Note: the PDK is modified. The flow below ran on ASAP7 with modified .lib files, in which the cells' delays, pin capacitances and power were randomly rescaled. The results are therefore not those of the original ASAP7. The other PDK files (.lef, .gds, wire RC) are unchanged.

## src/rtl/coherence_bus_ctrl.sv

```systemverilog
`default_nettype none
// ============================================================================
// Module   : coherence_bus_ctrl
// Purpose  : Bus-side responder for two snooping data caches. Arbitrates the
//            caches' word requests onto the single RAM port. A coherent miss
//            (cctrans) first snoops the peer cache, which may invalidate its
//            copy or supply a dirty block cache-to-cache (memory is written in
//            the same transfer).
// Macro    : COHERENCE_SNOOP_EN - enables SNOOP/SNRESP/C2C states. When it is
//            undefined, cctrans/ccwrite are ignored and ccwait/ccinv/
//            ccsnoopaddr are tied to 0.
// Ports    : CLK, nRST (async, active-low)
//            dREN/dWEN/daddr/dstore/cctrans/ccwrite  - per-cache requests
//            dwait/dload/ccwait/ccinv/ccsnoopaddr    - per-cache responses
//            ramstate/ramload (in), ramREN/ramWEN/ramaddr/ramstore (out)
// Revision : 1.0 - initial release
// ============================================================================
module coherence_bus_ctrl #(
  parameter int CPUS = 2
) (
  input  logic                   CLK,
  input  logic                   nRST,
  input  logic [CPUS-1:0]        dREN,
  input  logic [CPUS-1:0]        dWEN,
  input  logic [CPUS-1:0][31:0]  daddr,
  input  logic [CPUS-1:0][31:0]  dstore,
  input  logic [CPUS-1:0]        cctrans,
  input  logic [CPUS-1:0]        ccwrite,
  output logic [CPUS-1:0]        dwait,
  output logic [CPUS-1:0][31:0]  dload,
  output logic [CPUS-1:0]        ccwait,
  output logic [CPUS-1:0]        ccinv,
  output logic [CPUS-1:0][31:0]  ccsnoopaddr,
  input  logic [1:0]             ramstate,
  output logic                   ramREN,
  output logic                   ramWEN,
  output logic [31:0]            ramaddr,
  output logic [31:0]            ramstore,
  input  logic [31:0]            ramload
);

  typedef enum logic [1:0] {
    c_FREE   = 2'd0,
    c_BUSY   = 2'd1,
    c_ACCESS = 2'd2,
    c_ERROR  = 2'd3
  } ramstate_t;

  typedef enum logic [3:0] {
    c_IDLE   = 4'd0,
    c_SNOOP  = 4'd1,
    c_SNRESP = 4'd2,
    c_C2C1   = 4'd3,
    c_C2C2   = 4'd4,
    c_LD1    = 4'd5,
    c_LD2    = 4'd6,
    c_WB1    = 4'd7,
    c_WB2    = 4'd8
  } state_t;

  state_t       r_state;
  logic         r_req;   // cache being served
  logic         r_snp;   // its peer
  logic         r_rr;    // round-robin preference on contention
  logic [1:0]   w_pend;
  logic         w_win;
  logic         w_access;

  assign w_access = (ramstate == c_ACCESS);
  assign w_pend   = dREN | dWEN;
  // Single requester wins outright; on contention the rr pointer decides.
  assign w_win    = w_pend[0] ? (w_pend[1] ? r_rr : 1'b0) : 1'b1;

`ifdef COHERENCE_SNOOP_EN
  logic r_coh;  // current read is a coherent two-word block fill
`else
  logic w_unused_cc;
  assign w_unused_cc = ^{cctrans, ccwrite};
  assign ccwait      = '0;
  assign ccinv       = '0;
  assign ccsnoopaddr = '0;
`endif

  // --------------------------------------------------------------------------
  // State register. Only ACCESS advances a RAM/C2C state; FREE, BUSY and
  // ERROR all hold so the word is retried indefinitely.
  // --------------------------------------------------------------------------
  always_ff @(posedge CLK or negedge nRST) begin
    if (!nRST) begin
      r_state <= c_IDLE;
      r_req   <= 1'b0;
      r_snp   <= 1'b1;
      r_rr    <= 1'b0;
`ifdef COHERENCE_SNOOP_EN
      r_coh   <= 1'b0;
`endif
    end else begin
      case (r_state)
        c_IDLE: begin
          if (|w_pend) begin
            r_req <= w_win;
            r_snp <= ~w_win;
            if (dWEN[w_win]) begin
              r_state <= c_WB1;
`ifdef COHERENCE_SNOOP_EN
            end else if (cctrans[w_win]) begin
              r_state <= c_SNOOP;
              r_coh   <= 1'b1;
            end else begin
              r_state <= c_LD1;
              r_coh   <= 1'b0;
`else
            end else begin
              r_state <= c_LD1;
`endif
            end
          end
        end
        c_WB1: if (w_access) r_state <= c_WB2;
        c_WB2: if (w_access) begin
          r_state <= c_IDLE;
          r_rr    <= r_snp;
        end
        c_LD1: if (w_access) begin
`ifdef COHERENCE_SNOOP_EN
          if (r_coh) begin
            r_state <= c_LD2;
          end else begin
            r_state <= c_IDLE;
            r_rr    <= r_snp;
          end
`else
          r_state <= c_IDLE;
          r_rr    <= r_snp;
`endif
        end
        c_LD2: if (w_access) begin
          r_state <= c_IDLE;
          r_rr    <= r_snp;
        end
`ifdef COHERENCE_SNOOP_EN
        c_SNOOP:  r_state <= c_SNRESP;
        // Peer asserting dWEN in the response cycle means it holds the block dirty.
        c_SNRESP: r_state <= dWEN[r_snp] ? c_C2C1 : c_LD1;
        c_C2C1:   if (w_access) r_state <= c_C2C2;
        c_C2C2:   if (w_access) begin
          r_state <= c_IDLE;
          r_rr    <= r_snp;
        end
`endif
        default: r_state <= c_IDLE;
      endcase
    end
  end

  // --------------------------------------------------------------------------
  // Outputs are combinational from state and ramstate so dwait drops in the
  // very first ACCESS cycle. IDLE drives the reset values.
  // --------------------------------------------------------------------------
  always_comb begin
    dwait    = '1;
    dload    = '0;
    ramREN   = 1'b0;
    ramWEN   = 1'b0;
    ramaddr  = '0;
    ramstore = '0;
`ifdef COHERENCE_SNOOP_EN
    ccwait      = '0;
    ccinv       = '0;
    ccsnoopaddr = '0;
`endif
    case (r_state)
      c_WB1, c_WB2: begin
        ramWEN        = 1'b1;
        ramaddr       = daddr[r_req];
        ramstore      = dstore[r_req];
        dwait[r_req]  = ~w_access;
      end
      c_LD1, c_LD2: begin
        ramREN        = 1'b1;
        ramaddr       = daddr[r_req];
        dload[r_req]  = ramload;
        dwait[r_req]  = ~w_access;
      end
`ifdef COHERENCE_SNOOP_EN
      c_SNOOP, c_SNRESP: begin
        ccwait[r_snp]      = 1'b1;
        ccsnoopaddr[r_snp] = daddr[r_req];
        ccinv[r_snp]       = ccwrite[r_req];
      end
      c_C2C1, c_C2C2: begin
        // Peer's dirty word goes to the requester and to memory at once.
        ramWEN        = 1'b1;
        ramaddr       = daddr[r_snp];
        ramstore      = dstore[r_snp];
        dload[r_req]  = dstore[r_snp];
        if (w_access) dwait = '0;
      end
`endif
      default: ;
    endcase
  end

endmodule
`default_nettype wire
```

## config.mk

```make
export PLATFORM = asap7
export DESIGN_NAME = coherence_bus_ctrl
export DESIGN_NICKNAME = d
export VERILOG_FILES = /design/src/rtl/coherence_bus_ctrl.sv
export SDC_FILE = /design/constraint.sdc
export NUM_CORES = 1
export LEC_CHECK = 0
export ABC_AREA = 1
export BUFFER_PORTS_ARGS = -buffer_cell BUFx2_ASAP7_75t_R
export CORE_ASPECT_RATIO = 1.4
export CORE_MARGIN = 1.5
export CORE_UTILIZATION = 36
export CORNER = WC
export DETAILED_ROUTE_END_ITERATION = 8
export PLACE_DENSITY = 0.83
export SYNTH_ARGS = -nofsm -noshare
export SYNTH_HDL_FRONTEND = slang
export SYNTH_SLANG_ARGS = --single-unit
export WC_NLDM_LIB_FILES = /design/modified/asap7sc7p5t_AO_RVT_SS_nldm_211120.lib /design/modified/asap7sc7p5t_INVBUF_RVT_SS_nldm_220122.lib /design/modified/asap7sc7p5t_OA_RVT_SS_nldm_211120.lib /design/modified/asap7sc7p5t_SIMPLE_RVT_SS_nldm_211120.lib /design/modified/asap7sc7p5t_SEQ_RVT_SS_nldm_220123.lib
```

## constraint.sdc

```tcl
# times in ps, capacitances in fF
create_clock -name CLK -period 270 [get_ports CLK]
set_input_delay 13.5 -clock CLK [delete_from_list [all_inputs] [get_ports CLK]]
set_output_delay 13.5 -clock CLK [all_outputs]
set_load 3 [all_outputs]
```

## asap7_excerpts/config.mk

```make
# Some lines of asap7/config.mk
# A value set with ?= is a default, which the design's own settings replace.
export DONT_USE_CELLS          = *x1p*_ASAP7* *xp*_ASAP7*
export DONT_USE_CELLS          += SDF* ICG*
export MIN_ROUTING_LAYER       ?= M2
export MIN_CLK_ROUTING_LAYER   ?= M4
export MAX_ROUTING_LAYER       ?= M7
```

## asap7_excerpts/tech.lef

```lef
# Some lines of asap7/lef/asap7_tech_1x_201209.lef
LAYER M2
  TYPE ROUTING ;
  DIRECTION HORIZONTAL ;
  WIDTH 0.018 ;
  PITCH 0.045 0.036 ;
END M2
LAYER M3
  TYPE ROUTING ;
  DIRECTION VERTICAL ;
  PITCH 0.036 ;
  WIDTH 0.018 ;
END M3
LAYER M4
  TYPE ROUTING ;
  DIRECTION HORIZONTAL ;
  PITCH 0.048 ;
  WIDTH 0.024 ;
END M4
LAYER M5
  TYPE ROUTING ;
  DIRECTION VERTICAL ;
  PITCH 0.048 ;
  WIDTH 0.024 ;
END M5
LAYER M6
  TYPE ROUTING ;
  DIRECTION HORIZONTAL ;
  PITCH 0.064 ;
  WIDTH 0.032 ;
END M6
LAYER M7
  TYPE ROUTING ;
  DIRECTION VERTICAL ;
  PITCH 0.064 ;
  WIDTH 0.032 ;
  TYPE ROUTING ;
  DIRECTION VERTICAL ;
END M7
# Some lines of asap7/lef/asap7sc7p5t_28_R_1x_220121a.lef
SITE asap7sc7p5t
  CLASS CORE ;
  SIZE 0.054 BY 0.270 ;
END asap7sc7p5t
```

## asap7_excerpts/setRC.tcl

```tcl
# Some lines of asap7/setRC.tcl
# Resistance in kohm and capacitance in fF, per um of wire. Final timing uses extracted values instead.
set_layer_rc -layer M2 -resistance 4.62311E-02 -capacitance 1.84542E-01
set_layer_rc -layer M3 -resistance 3.63251E-02 -capacitance 1.53955E-01
set_layer_rc -layer M4 -resistance 2.03083E-02 -capacitance 1.89434E-01
set_layer_rc -layer M5 -resistance 1.93005E-02 -capacitance 1.71593E-01
set_layer_rc -layer M6 -resistance 1.18619E-02 -capacitance 1.76146E-01
set_layer_rc -layer M7 -resistance 1.25311E-02 -capacitance 1.47030E-01
set_wire_rc -signal -resistance 3.23151E-02 -capacitance 1.73323E-01
set_wire_rc -clock -resistance 5.13971E-02 -capacitance 1.44549E-01
```

## asap7_excerpts/modified/cells.lib

```liberty
/* modified .lib (not the original values) */
/* Excerpt of the modified library that the flow read. It holds, for a selection of cell families,
   the type with the most total area after synthesis. Some cells of the worst setup path after
   synthesis are included. Delay tables are given for some arcs of that path, cut to the rows and
   columns near its slews and loads. Further tables are examples, with their first few index points
   only. All files have the units and conditions of the first. Other cells, attributes and tables
   are omitted. */
/* /design/modified/asap7sc7p5t_AO_RVT_SS_nldm_211120.lib (modified) */
library (asap7sc7p5t_AO_RVT_SS_nldm_211120) {
  delay_model : table_lookup;
  capacitive_load_unit (1,ff);
  leakage_power_unit : "1pW";
  time_unit : "1ps";
  voltage_unit : "1V";
  nom_voltage : 0.63;
  lu_table_template (delay_template_7x7_x1) {
    variable_1 : input_net_transition;
    variable_2 : total_output_net_capacitance;
  }
  power_lut_template (power_template_7x7_x1) {
    variable_1 : input_transition_time;
    variable_2 : total_output_net_capacitance;
  }
  cell (AO21x1_ASAP7_75t_R) {
    area : 0.08748;
    leakage_power () {
      value : 3127.32;
    }
    pin (Y) {
      direction : output;
      function : "(A1 * A2) + (B)";
      max_capacitance : 46.08;
      timing () {
        related_pin : "A1";
        timing_sense : positive_unate;
        timing_type : combinational;
        cell_rise (delay_template_7x7_x1) {
          index_1 ("5, 10");
          index_2 ("0.72, 1.44");
          values ( \
            "18.1525, 22.0152", \
            "19.0814, 22.9464" \
          );
        }
      }
      internal_power () {
        related_pin : "B";
        when : "(!A1 * !A2)";
        rise_power (power_template_7x7_x1) {
          index_1 ("5, 10");
          index_2 ("0.72, 1.44");
          values ( \
            "0.0999066, 0.103184", \
            "0.0970126, 0.100417" \
          );
        }
      }
    }
    pin (A1) {
      direction : input;
      capacitance : 0.488781;
    }
    pin (A2) {
      direction : input;
      capacitance : 0.501839;
    }
    pin (B) {
      direction : input;
      capacitance : 0.502684;
    }
  }
}
/* /design/modified/asap7sc7p5t_INVBUF_RVT_SS_nldm_220122.lib (modified) */
library (asap7sc7p5t_INVBUF_RVT_SS_nldm_211120) {
  lu_table_template (delay_template_7x7_x1) {
    variable_1 : input_net_transition;
    variable_2 : total_output_net_capacitance;
  }
  power_lut_template (power_template_7x7_x1) {
    variable_1 : input_transition_time;
    variable_2 : total_output_net_capacitance;
  }
  cell (BUFx12f_ASAP7_75t_R) {
    area : 0.26244;
    pin (Y) {
      direction : output;
      function : "A";
      max_capacitance : 368.64;
      timing () {
        related_pin : "A";
        timing_sense : positive_unate;
        timing_type : combinational;
        cell_rise (delay_template_7x7_x1) {
          index_1 ("10, 20, 40");
          index_2 ("5.76, 11.52");
          values ( \
            "15.29, 17.9289", \
            "17.7271, 20.3489", \
            "22.0765, 24.7225" \
          );
        }
      }
    }
    pin (A) {
      direction : input;
      capacitance : 2.04524;
    }
  }
  cell (BUFx2_ASAP7_75t_R) {
    area : 0.0729;
    leakage_power () {
      value : 1829.32;
    }
    pin (Y) {
      direction : output;
      function : "A";
      max_capacitance : 92.16;
      internal_power () {
        related_pin : "A";
        rise_power (power_template_7x7_x1) {
          index_1 ("5, 10");
          index_2 ("1.44, 2.88, 5.76");
          values ( \
            "0.0917458, 0.0959246, 0.0991948", \
            "0.0904775, 0.0945162, 0.0978213" \
          );
        }
      }
    }
    pin (A) {
      direction : input;
      capacitance : 0.47611;
    }
  }
  cell (INVx1_ASAP7_75t_R) {
    area : 0.04374;
    leakage_power () {
      value : 1074.88;
    }
    pin (Y) {
      direction : output;
      function : "!A";
      max_capacitance : 46.08;
    }
    pin (A) {
      direction : input;
      capacitance : 0.509314;
    }
  }
  cell (INVx4_ASAP7_75t_R) {
    area : 0.08748;
    pin (Y) {
      direction : output;
      function : "!A";
      max_capacitance : 184.32;
      timing () {
        related_pin : "A";
        timing_sense : negative_unate;
        timing_type : combinational;
        cell_rise (delay_template_7x7_x1) {
          index_1 ("5, 10, 20, 40");
          index_2 ("2.88, 5.76, 11.52");
          values ( \
            "6.97584, 10.5632, 17.4877", \
            "8.33887, 11.8535, 18.8444", \
            "10.8851, 14.6121, 21.5923", \
            "14.4108, 19.5439, 27.2393" \
          );
        }
      }
    }
    pin (A) {
      direction : input;
      capacitance : 1.91043;
    }
  }
}
/* /design/modified/asap7sc7p5t_OA_RVT_SS_nldm_211120.lib (modified) */
library (asap7sc7p5t_OA_RVT_SS_nldm_211120) {
  lu_table_template (delay_template_7x7_x1) {
    variable_1 : input_net_transition;
    variable_2 : total_output_net_capacitance;
  }
  cell (OA21x2_ASAP7_75t_R) {
    area : 0.10206;
    pin (Y) {
      direction : output;
      function : "(A1 * B) + (A2 * B)";
      max_capacitance : 92.16;
      timing () {
        related_pin : "A2";
        timing_sense : positive_unate;
        timing_type : combinational;
        cell_fall (delay_template_7x7_x1) {
          index_1 ("10, 20");
          index_2 ("1.44, 2.88");
          values ( \
            "30.0092, 34.2446", \
            "32.1978, 36.4371" \
          );
        }
      }
    }
    pin (A1) {
      direction : input;
      capacitance : 0.430924;
    }
    pin (A2) {
      direction : input;
      capacitance : 0.456056;
    }
    pin (B) {
      direction : input;
      capacitance : 0.446551;
    }
  }
  cell (OAI21x1_ASAP7_75t_R) {
    area : 0.11664;
    leakage_power () {
      value : 3436.58;
    }
    pin (Y) {
      direction : output;
      function : "(!A1 * !A2) + (!B)";
      max_capacitance : 46.08;
    }
    pin (A1) {
      direction : input;
      capacitance : 0.863722;
    }
    pin (A2) {
      direction : input;
      capacitance : 0.734468;
    }
    pin (B) {
      direction : input;
      capacitance : 0.98075;
    }
  }
}
/* /design/modified/asap7sc7p5t_SIMPLE_RVT_SS_nldm_211120.lib (modified) */
library (asap7sc7p5t_SIMPLE_RVT_SS_nldm_211120) {
  lu_table_template (delay_template_7x7_x1) {
    variable_1 : input_net_transition;
    variable_2 : total_output_net_capacitance;
  }
  power_lut_template (power_template_7x7_x1) {
    variable_1 : input_transition_time;
    variable_2 : total_output_net_capacitance;
  }
  cell (AND2x2_ASAP7_75t_R) {
    area : 0.08748;
    leakage_power () {
      value : 2529.48;
    }
    pin (Y) {
      direction : output;
      function : "(A * B)";
      max_capacitance : 92.16;
      internal_power () {
        related_pin : "B";
        rise_power (power_template_7x7_x1) {
          index_1 ("5, 10");
          index_2 ("1.44, 2.88, 5.76");
          values ( \
            "0.0944166, 0.0985306, 0.102184", \
            "0.093262, 0.0971033, 0.100857" \
          );
        }
      }
    }
    pin (A) {
      direction : input;
      capacitance : 0.438546;
    }
    pin (B) {
      direction : input;
      capacitance : 0.48058;
    }
  }
  cell (AND2x4_ASAP7_75t_R) {
    area : 0.1458;
    pin (Y) {
      direction : output;
      function : "(A * B)";
      max_capacitance : 184.32;
      timing () {
        related_pin : "B";
        timing_sense : positive_unate;
        timing_type : combinational;
        cell_rise (delay_template_7x7_x1) {
          index_1 ("10, 20, 40");
          index_2 ("2.88, 5.76, 11.52");
          values ( \
            "15.8878, 19.036, 24.6138", \
            "17.7563, 20.8944, 26.4774", \
            "21.2064, 24.3383, 29.9158" \
          );
        }
      }
    }
    pin (A) {
      direction : input;
      capacitance : 0.933757;
    }
    pin (B) {
      direction : input;
      capacitance : 0.896576;
    }
  }
  cell (NAND2x1_ASAP7_75t_R) {
    area : 0.08748;
    leakage_power () {
      value : 1550.25;
    }
    pin (Y) {
      direction : output;
      function : "(!A) + (!B)";
      max_capacitance : 46.08;
      timing () {
        related_pin : "B";
        timing_sense : negative_unate;
        timing_type : combinational;
        cell_fall (delay_template_7x7_x1) {
          index_1 ("10, 20, 40");
          index_2 ("1.44, 2.88");
          values ( \
            "10.0193, 14.5953", \
            "12.4713, 17.0443", \
            "16.3155, 22.0261" \
          );
        }
      }
    }
    pin (A) {
      direction : input;
      capacitance : 1.06363;
    }
    pin (B) {
      direction : input;
      capacitance : 1.06311;
    }
  }
  cell (NOR2x1_ASAP7_75t_R) {
    area : 0.08748;
    leakage_power () {
      value : 1595.99;
    }
    pin (Y) {
      direction : output;
      function : "(!A * !B)";
      max_capacitance : 46.08;
      timing () {
        related_pin : "A";
        timing_sense : negative_unate;
        timing_type : combinational;
        cell_rise (delay_template_7x7_x1) {
          index_1 ("5, 10, 20");
          index_2 ("0.72, 1.44");
          values ( \
            "9.2035, 12.2726", \
            "10.2807, 13.3725", \
            "12.1455, 15.2604" \
          );
        }
      }
    }
    pin (A) {
      direction : input;
      capacitance : 0.82738;
    }
    pin (B) {
      direction : input;
      capacitance : 0.840976;
    }
  }
  cell (OR3x1_ASAP7_75t_R) {
    area : 0.08748;
    leakage_power () {
      value : 1189.72;
    }
    pin (Y) {
      direction : output;
      function : "(A) + (B) + (C)";
      max_capacitance : 46.08;
      timing () {
        related_pin : "A";
        timing_sense : positive_unate;
        timing_type : combinational;
        cell_rise (delay_template_7x7_x1) {
          index_1 ("5, 10, 20");
          index_2 ("0.72, 1.44");
          values ( \
            "14.2456, 17.8545", \
            "15.537, 19.1637", \
            "18.1125, 21.72" \
          );
        }
      }
    }
    pin (A) {
      direction : input;
      capacitance : 0.499753;
    }
    pin (B) {
      direction : input;
      capacitance : 0.464922;
    }
    pin (C) {
      direction : input;
      capacitance : 0.465396;
    }
  }
  cell (TIEHIx1_ASAP7_75t_R) {
    area : 0.04374;
    leakage_power () {
      value : 1.07209;
    }
    pin (H) {
      direction : output;
      function : "1";
    }
  }
}
/* /design/modified/asap7sc7p5t_SEQ_RVT_SS_nldm_220123.lib (modified) */
library (asap7sc7p5t_SEQ_RVT_SS_nldm_220123) {
  lu_table_template (delay_template_7x7) {
    variable_1 : input_net_transition;
    variable_2 : total_output_net_capacitance;
  }
  cell (DFFASRHQNx1_ASAP7_75t_R) {
    area : 0.37908;
    leakage_power () {
      value : 5926.5;
    }
    pin (QN) {
      direction : output;
      function : "IQN";
      max_capacitance : 46.08;
      timing () {
        related_pin : "CLK";
        timing_sense : non_unate;
        timing_type : rising_edge;
        cell_fall (delay_template_7x7) {
          index_1 ("5, 10, 20");
          index_2 ("2.88, 5.76, 11.52");
          values ( \
            "75.8426, 90.8441, 114.69", \
            "77.1975, 92.1888, 116.061", \
            "79.8861, 94.8839, 118.742" \
          );
        }
      }
    }
    pin (CLK) {
      direction : input;
      capacitance : 0.412283;
    }
    pin (D) {
      direction : input;
      capacitance : 0.50142;
    }
    pin (RESETN) {
      direction : input;
      capacitance : 0.668824;
    }
    pin (SETN) {
      direction : input;
      capacitance : 0.975089;
    }
    ff (IQN,IQNN) {
      clear : "!SETN";
      clocked_on : "CLK";
      next_state : "!D";
      preset : "!RESETN";
    }
  }
}
```

(results with the modified .lib)
# After elaboration in Yosys (flattened, before gate mapping)
# Index checks and enable logic that the tools add are counted.
# op_classes
n_lt_le_gt_ge,3
eq_ne,8
n_mux,23
bitwise_logic,6
n_reduce_logical,10
# op_table
op,count
$mux 32,7
$and 64x64->64,1
$mux 64,1
$demux 32 s1,1
$eq 4x3->1 const B,3
$mux 4,3
$pmux 4 s3,1
$mux 1,7
$reduce_or 2->1,3
$eq 4x4->1 const B,1
$logic_not 4->1,1
$lt 1x2->1 const B,2
$mux 2,2
$ne 2x2->1 const B,2
$or 2x2->2,2
$reduce_and 2->1,2
$reduce_or 4->1,1
$reduce_and 3->1,1
$reduce_or 3->1,1
$eq 2x2->1 const B,1
$ne 2x1->1 const B,1
$not 1->1,2
$not 2->2,1
$demux 1 s1,1
2 further kinds,2
# word_totals
ff_bits,7
inputBits,172

# Longest topological paths before layout
# logic_depth
word_depth,8
mapped_depth,7
depth_no_buf,6

# Worst setup path after synthesis
# Ideal clock, no wire load.
# synth_path
path_kind,register to output
startpoint,register r_state[2]
endpoint,output port ramstore[22]
arrival_ps,200.2
setup_slack_ps,56.3
stages_incl_launch_ff,7
n_path_buf,1
cell_sequence,DFFASRHQNx1 > INVx2 > NAND2x1 > OA21x2 > INVx4 > BUFx12f > AND2x4
# synth_via
elab_chain_cells,3
elab_cells_between_ends,4
cone_classes,2 x eq/ne; 1 x mux; 1 x reduce/logical
# synth_rtl
element,line,rtl
start: declaration,61,state_t r_state;
start signal: assignment,90,r_state <= c_IDLE;
start signal: assignment,104,r_state <= c_WB1;
start signal: assignment,114,r_state <= c_LD1;
$eq 4x3->1 or $eq 4x4->1 (tied branches),172,case (r_state)
$reduce_or 2->1 (*),172,
$mux 32 (*),172,
end: declaration,38,"output logic [31:0] ramstore,"
# Mark *: on every way between the ends. The rest lies on a longest branch, timed or not.

# Worst setup path in the final report
# layout_path
startpoint,register r_req
endpoint,output port ramaddr[24]
# layout_via
elab_chain_cells,3
# layout_rtl
element,line,rtl
start: declaration,62,logic r_req;
start signal: assignment,101,r_req <= w_win;
$mux 32 (not written as such) (2 in a row),"175, 181",
$mux 32,-,
end: declaration,37,"output logic [31:0] ramaddr,"
# Every way passes these cells. The select of a mux whose other input is x is not followed.

# Cells and area after synthesis, for the excerpt's cell types
# synth_cells_by_type
cell,count,area_um2
AND2x2,104,9.098
BUFx2,88,6.415
AO21x1,65,5.686
AND2x4,30,4.374
DFFASRHQNx1,6,2.274
BUFx12f,4,1.050
NOR2x1,8,0.700
OAI21x1,4,0.467
INVx1,8,0.350
NAND2x1,3,0.262
INVx4,2,0.175
OR3x1,2,0.175
OA21x2,1,0.102
TIEHIx1,1,0.044
other types (12),90,8.150
all cells,416,39.322

# Slew, load and delay along the worst setup path after synthesis
# Ideal clock, no wire load.
# synth_launch
path_kind,register to output
launch_clk_at_ps,0.0
# synth_path_arcs
cell,pins,edges,input_slew_ps,load_fF,arc_delay_ps,out_arrival_ps
DFFASRHQNx1,CLK -> QN,rise -> fall,0.0,3.23,76.3,76.3
INVx2,A -> Y,fall -> rise,46.3,3.44,22.1,98.5
NAND2x1,B -> Y,rise -> fall,26.7,1.86,15.2,113.7
OA21x2,A2 -> Y,fall -> fall,18.1,1.91,33.2,146.8
INVx4,A -> Y,fall -> rise,16.6,7.58,15.9,162.7
BUFx12f,A -> Y,rise -> rise,23.1,11.06,20.8,183.5
AND2x4,B -> Y,rise -> rise,13.8,3.00,16.7,200.2
# synth_capture
arrival_ps,200.2
required_ps,256.5
setup_slack_ps,56.3

(results with the modified .lib)
==> impl_results.md <==
* Run status: finished with violations
* Violated checks: setup timing
* GRT Util Overall at 10.45%
* Detailed Routing Iterations Pass 1 at 4
* Final Max Slew Viols at 0
* Fraction of layout cells with a size suffix above 1 at 66.99%
* First-pass GRT wire length at 2.413 mm
* Critical Path End Type: primary output
* Final-report setup violation count at 11
* M4 routed WL at 298 um
* CTS buffer count at 3
* WL final at 1.747 mm
* Hold Crit Depth at 4
* Seq cells post-synth at 6
* MaxCap Viol Count at 0
* Netlist cell types at 26
* Cells after synthesis at 416
* Pwr Density at 14770 mW/mm^2
* Top_reg_cell synth: DFFASRHQNx1
* Mean Syn Cell Area at 0.09452 sq um
* Vias in the first global route at 4541
* CTS Sinks at 6
* Area grow syn2layout at 67.89%
* Unrepaired setup endpoints after global routing: true
* Ports at 372
* Storage cell area at 2.274 sq um
* Final Wtd Congestion at 0.6006
* DR iter-0 viols at 129
* Total power at 0.9753 mW
* M3 wire length at 734 um
* Post-DP Area at 60.16 sq um
* Pleak at 1217 nW
* Final HPWL DP at 1.529 mm
* CTS tree: done
* Post-route cell area at 66.02 sq um
* Slew margin rel. at 71.70%
* DR vias at 4699
* Detail Route Antenna Nets at 0
* Clock Latency Late Sink at 41 ps
* Die area at 181.8 sq um
* Core area at 106.9 sq um
* CP Data Required Time at 257 ps
* M2 wire length at 506 um
* Total negative slack at -28.32 ps
* Final nets at 892
* Worst Hold Class: in2reg
* DRC at 0
* Sequential area share after synthesis at 5.784%
* Clock skew at 0.8762 ps
* Post-route minimum period at 274.9 ps
* Worst Reg-to-Reg Cells at 7
* Die height at 15.37 um
* Ant. Diodes at 0
* Final hold violation count at 0
* Multi-input logic area at 28.04 sq um
* Worst Tran Pin Value at 90.57 ps
* Nature of the critical path startpoint: flip-flop
* Port Buf Inserts at 299
* Grt total ovfl at 0
* WL per Instance at 2.162 um
* Fmax at 3.637 GHz
* Synthesized area at 39.32 sq um
* Peak VDD IR at 4.466 mV
* Die span in x at 11.83 um
* Clock transition at path regs at 11 ps
* Row cnt at 45
* Async SR Flop Fraction at 100.0%
* FILL cells at 566
* Clock tree buffer depth at 2
* Setup Crit Path Kind: reg2out
* Final period util at 101.8%
* Largest net degree at the start of global routing at 70
* Initial Util at 36.77%
* CP arrival at 261 ps
* Maximum fanout along the worst path at 69
* Synth warn at 1
* Final setup margin at -4.948 ps
* Routed vias/inst at 5.816
* H-tree levels at 1
* Fin Hold WS at 7.841 ps
* Root Driver: BUFx4
## Yosys cell counts, types with 4 or more instances
cell type / n / share of area, %
AO21x1: 65 / 14
DFFASRHQNx1: 6 / 5.8
OAI21x1: 4 / 1.2
NOR2x1: 8 / 1.8
BUFx12f: 4 / 2.7
BUFx2: 88 / 16
AND3x1: 64 / 14
INVx1: 8 / 0.89
BUFx3: 9 / 2.0
AND2x4: 30 / 11
AND2x2: 104 / 23
AND4x2: 4 / 1.2
## worst paths after layout
kind,from,to,slack [ps]
worst max-delay path,r_req$_DFFE_PN0P_,ramaddr[24],-5
worst min-delay path,dWEN[0],r_state[1]$_DFFE_PN0P_,8
worst max register to register,r_state[3]$_DFFE_PN0P_,r_rr$_DFFE_PN0P_,59
worst min register to register,r_snp$_DFFE_PN1P_,r_rr$_DFFE_PN0P_,67
max in group asynchronous,nRST,r_snp$_DFFE_PN1P_,234
min in group asynchronous,nRST,r_snp$_DFFE_PN1P_,10
## area by class of cell
cell class	instances	area share, %
clock buffer	3	0.4638
inverter	14	1.259
tap	90	3.975
sequential	6	3.445
multi-input combinational	291	42.47
timing repair buffer	330	43.48
tie	74	4.903
## worst max-delay path: stages, from the launching register on
cell	delay (ps)
DFFASRHQNx1	70
BUFx10	34
AND2x2	29
AO21x1	24
AND2x2	16
BUFx2	23
## where the power goes
part           leakage [nW]  total [mW]  switching (mW)  internal, mW
sequential             20.3      0.0415         0.00577        0.0357
combinational          1190       0.917           0.515         0.401
clock                  4.80      0.0167         0.00628        0.0104
## cells by family after synthesis
logic type,share of synthesized area [%]
AOI/OAI and AO/OA,16.80
DFF,5.784
other,0.2225
and+or+nand+nor,53.58
buffers and inverters,23.62
## cell usage in the layout, fill, tap and decap left out, types with 6 or more instances in the layout
cell type / count
BUFx2: 245
AND2x2: 100
TIELOx1: 68
AO21x1: 65
AND3x1: 64
BUFx3: 40
BUFx6f: 36
AND2x4: 34
INVx1: 8
NOR2x1: 8
BUFx12f: 6
DFFASRHQNx1: 6
TIEHIx1: 6
## routing by layer
| layer | track usage [%] | up-vias |
|---|---|---|
| M1 | - | 1806 |
| M2 | 19.88 | 2196 |
| M3 | 19.40 | 485 |
| M4 | 6.196 | 206 |
| M5 | 5.935 | 4 |
| M6 | 0.1792 | 2 |
| M7 | 0 | - |
## metrics by stage
stage	utilization (%)	setup slack, ps	std cells
2_1_floorplan	-	56.26	488
3_3_place_gp	56.25	25.28	789
3_5_place_dp	56.25	23.18	789
4_1_cts	58.53	-2.776	802
5_1_grt	61.73	-8.448	808
6_report	61.73	-4.948	808
## what timing repair did
| item | CTS | global route |
|---|---|---|
| gates cloned | 0 | 2 |
| resized for setup | 55 | 95 |
| hold buffers | 4 | 0 |
| setup buffers | 6 | 4 |
| pin swaps | 2 | 0 |
| hold endpoints to repair | 7 | 0 |
| endpoints found under the setup margin | 125 | 128 |
## flip-flops by register name, summed over array words and instances, names as in the netlist
signal,flops
r_state,3
r_req,1
r_rr,1
r_snp,1
(Power assumes the default switching activity.)
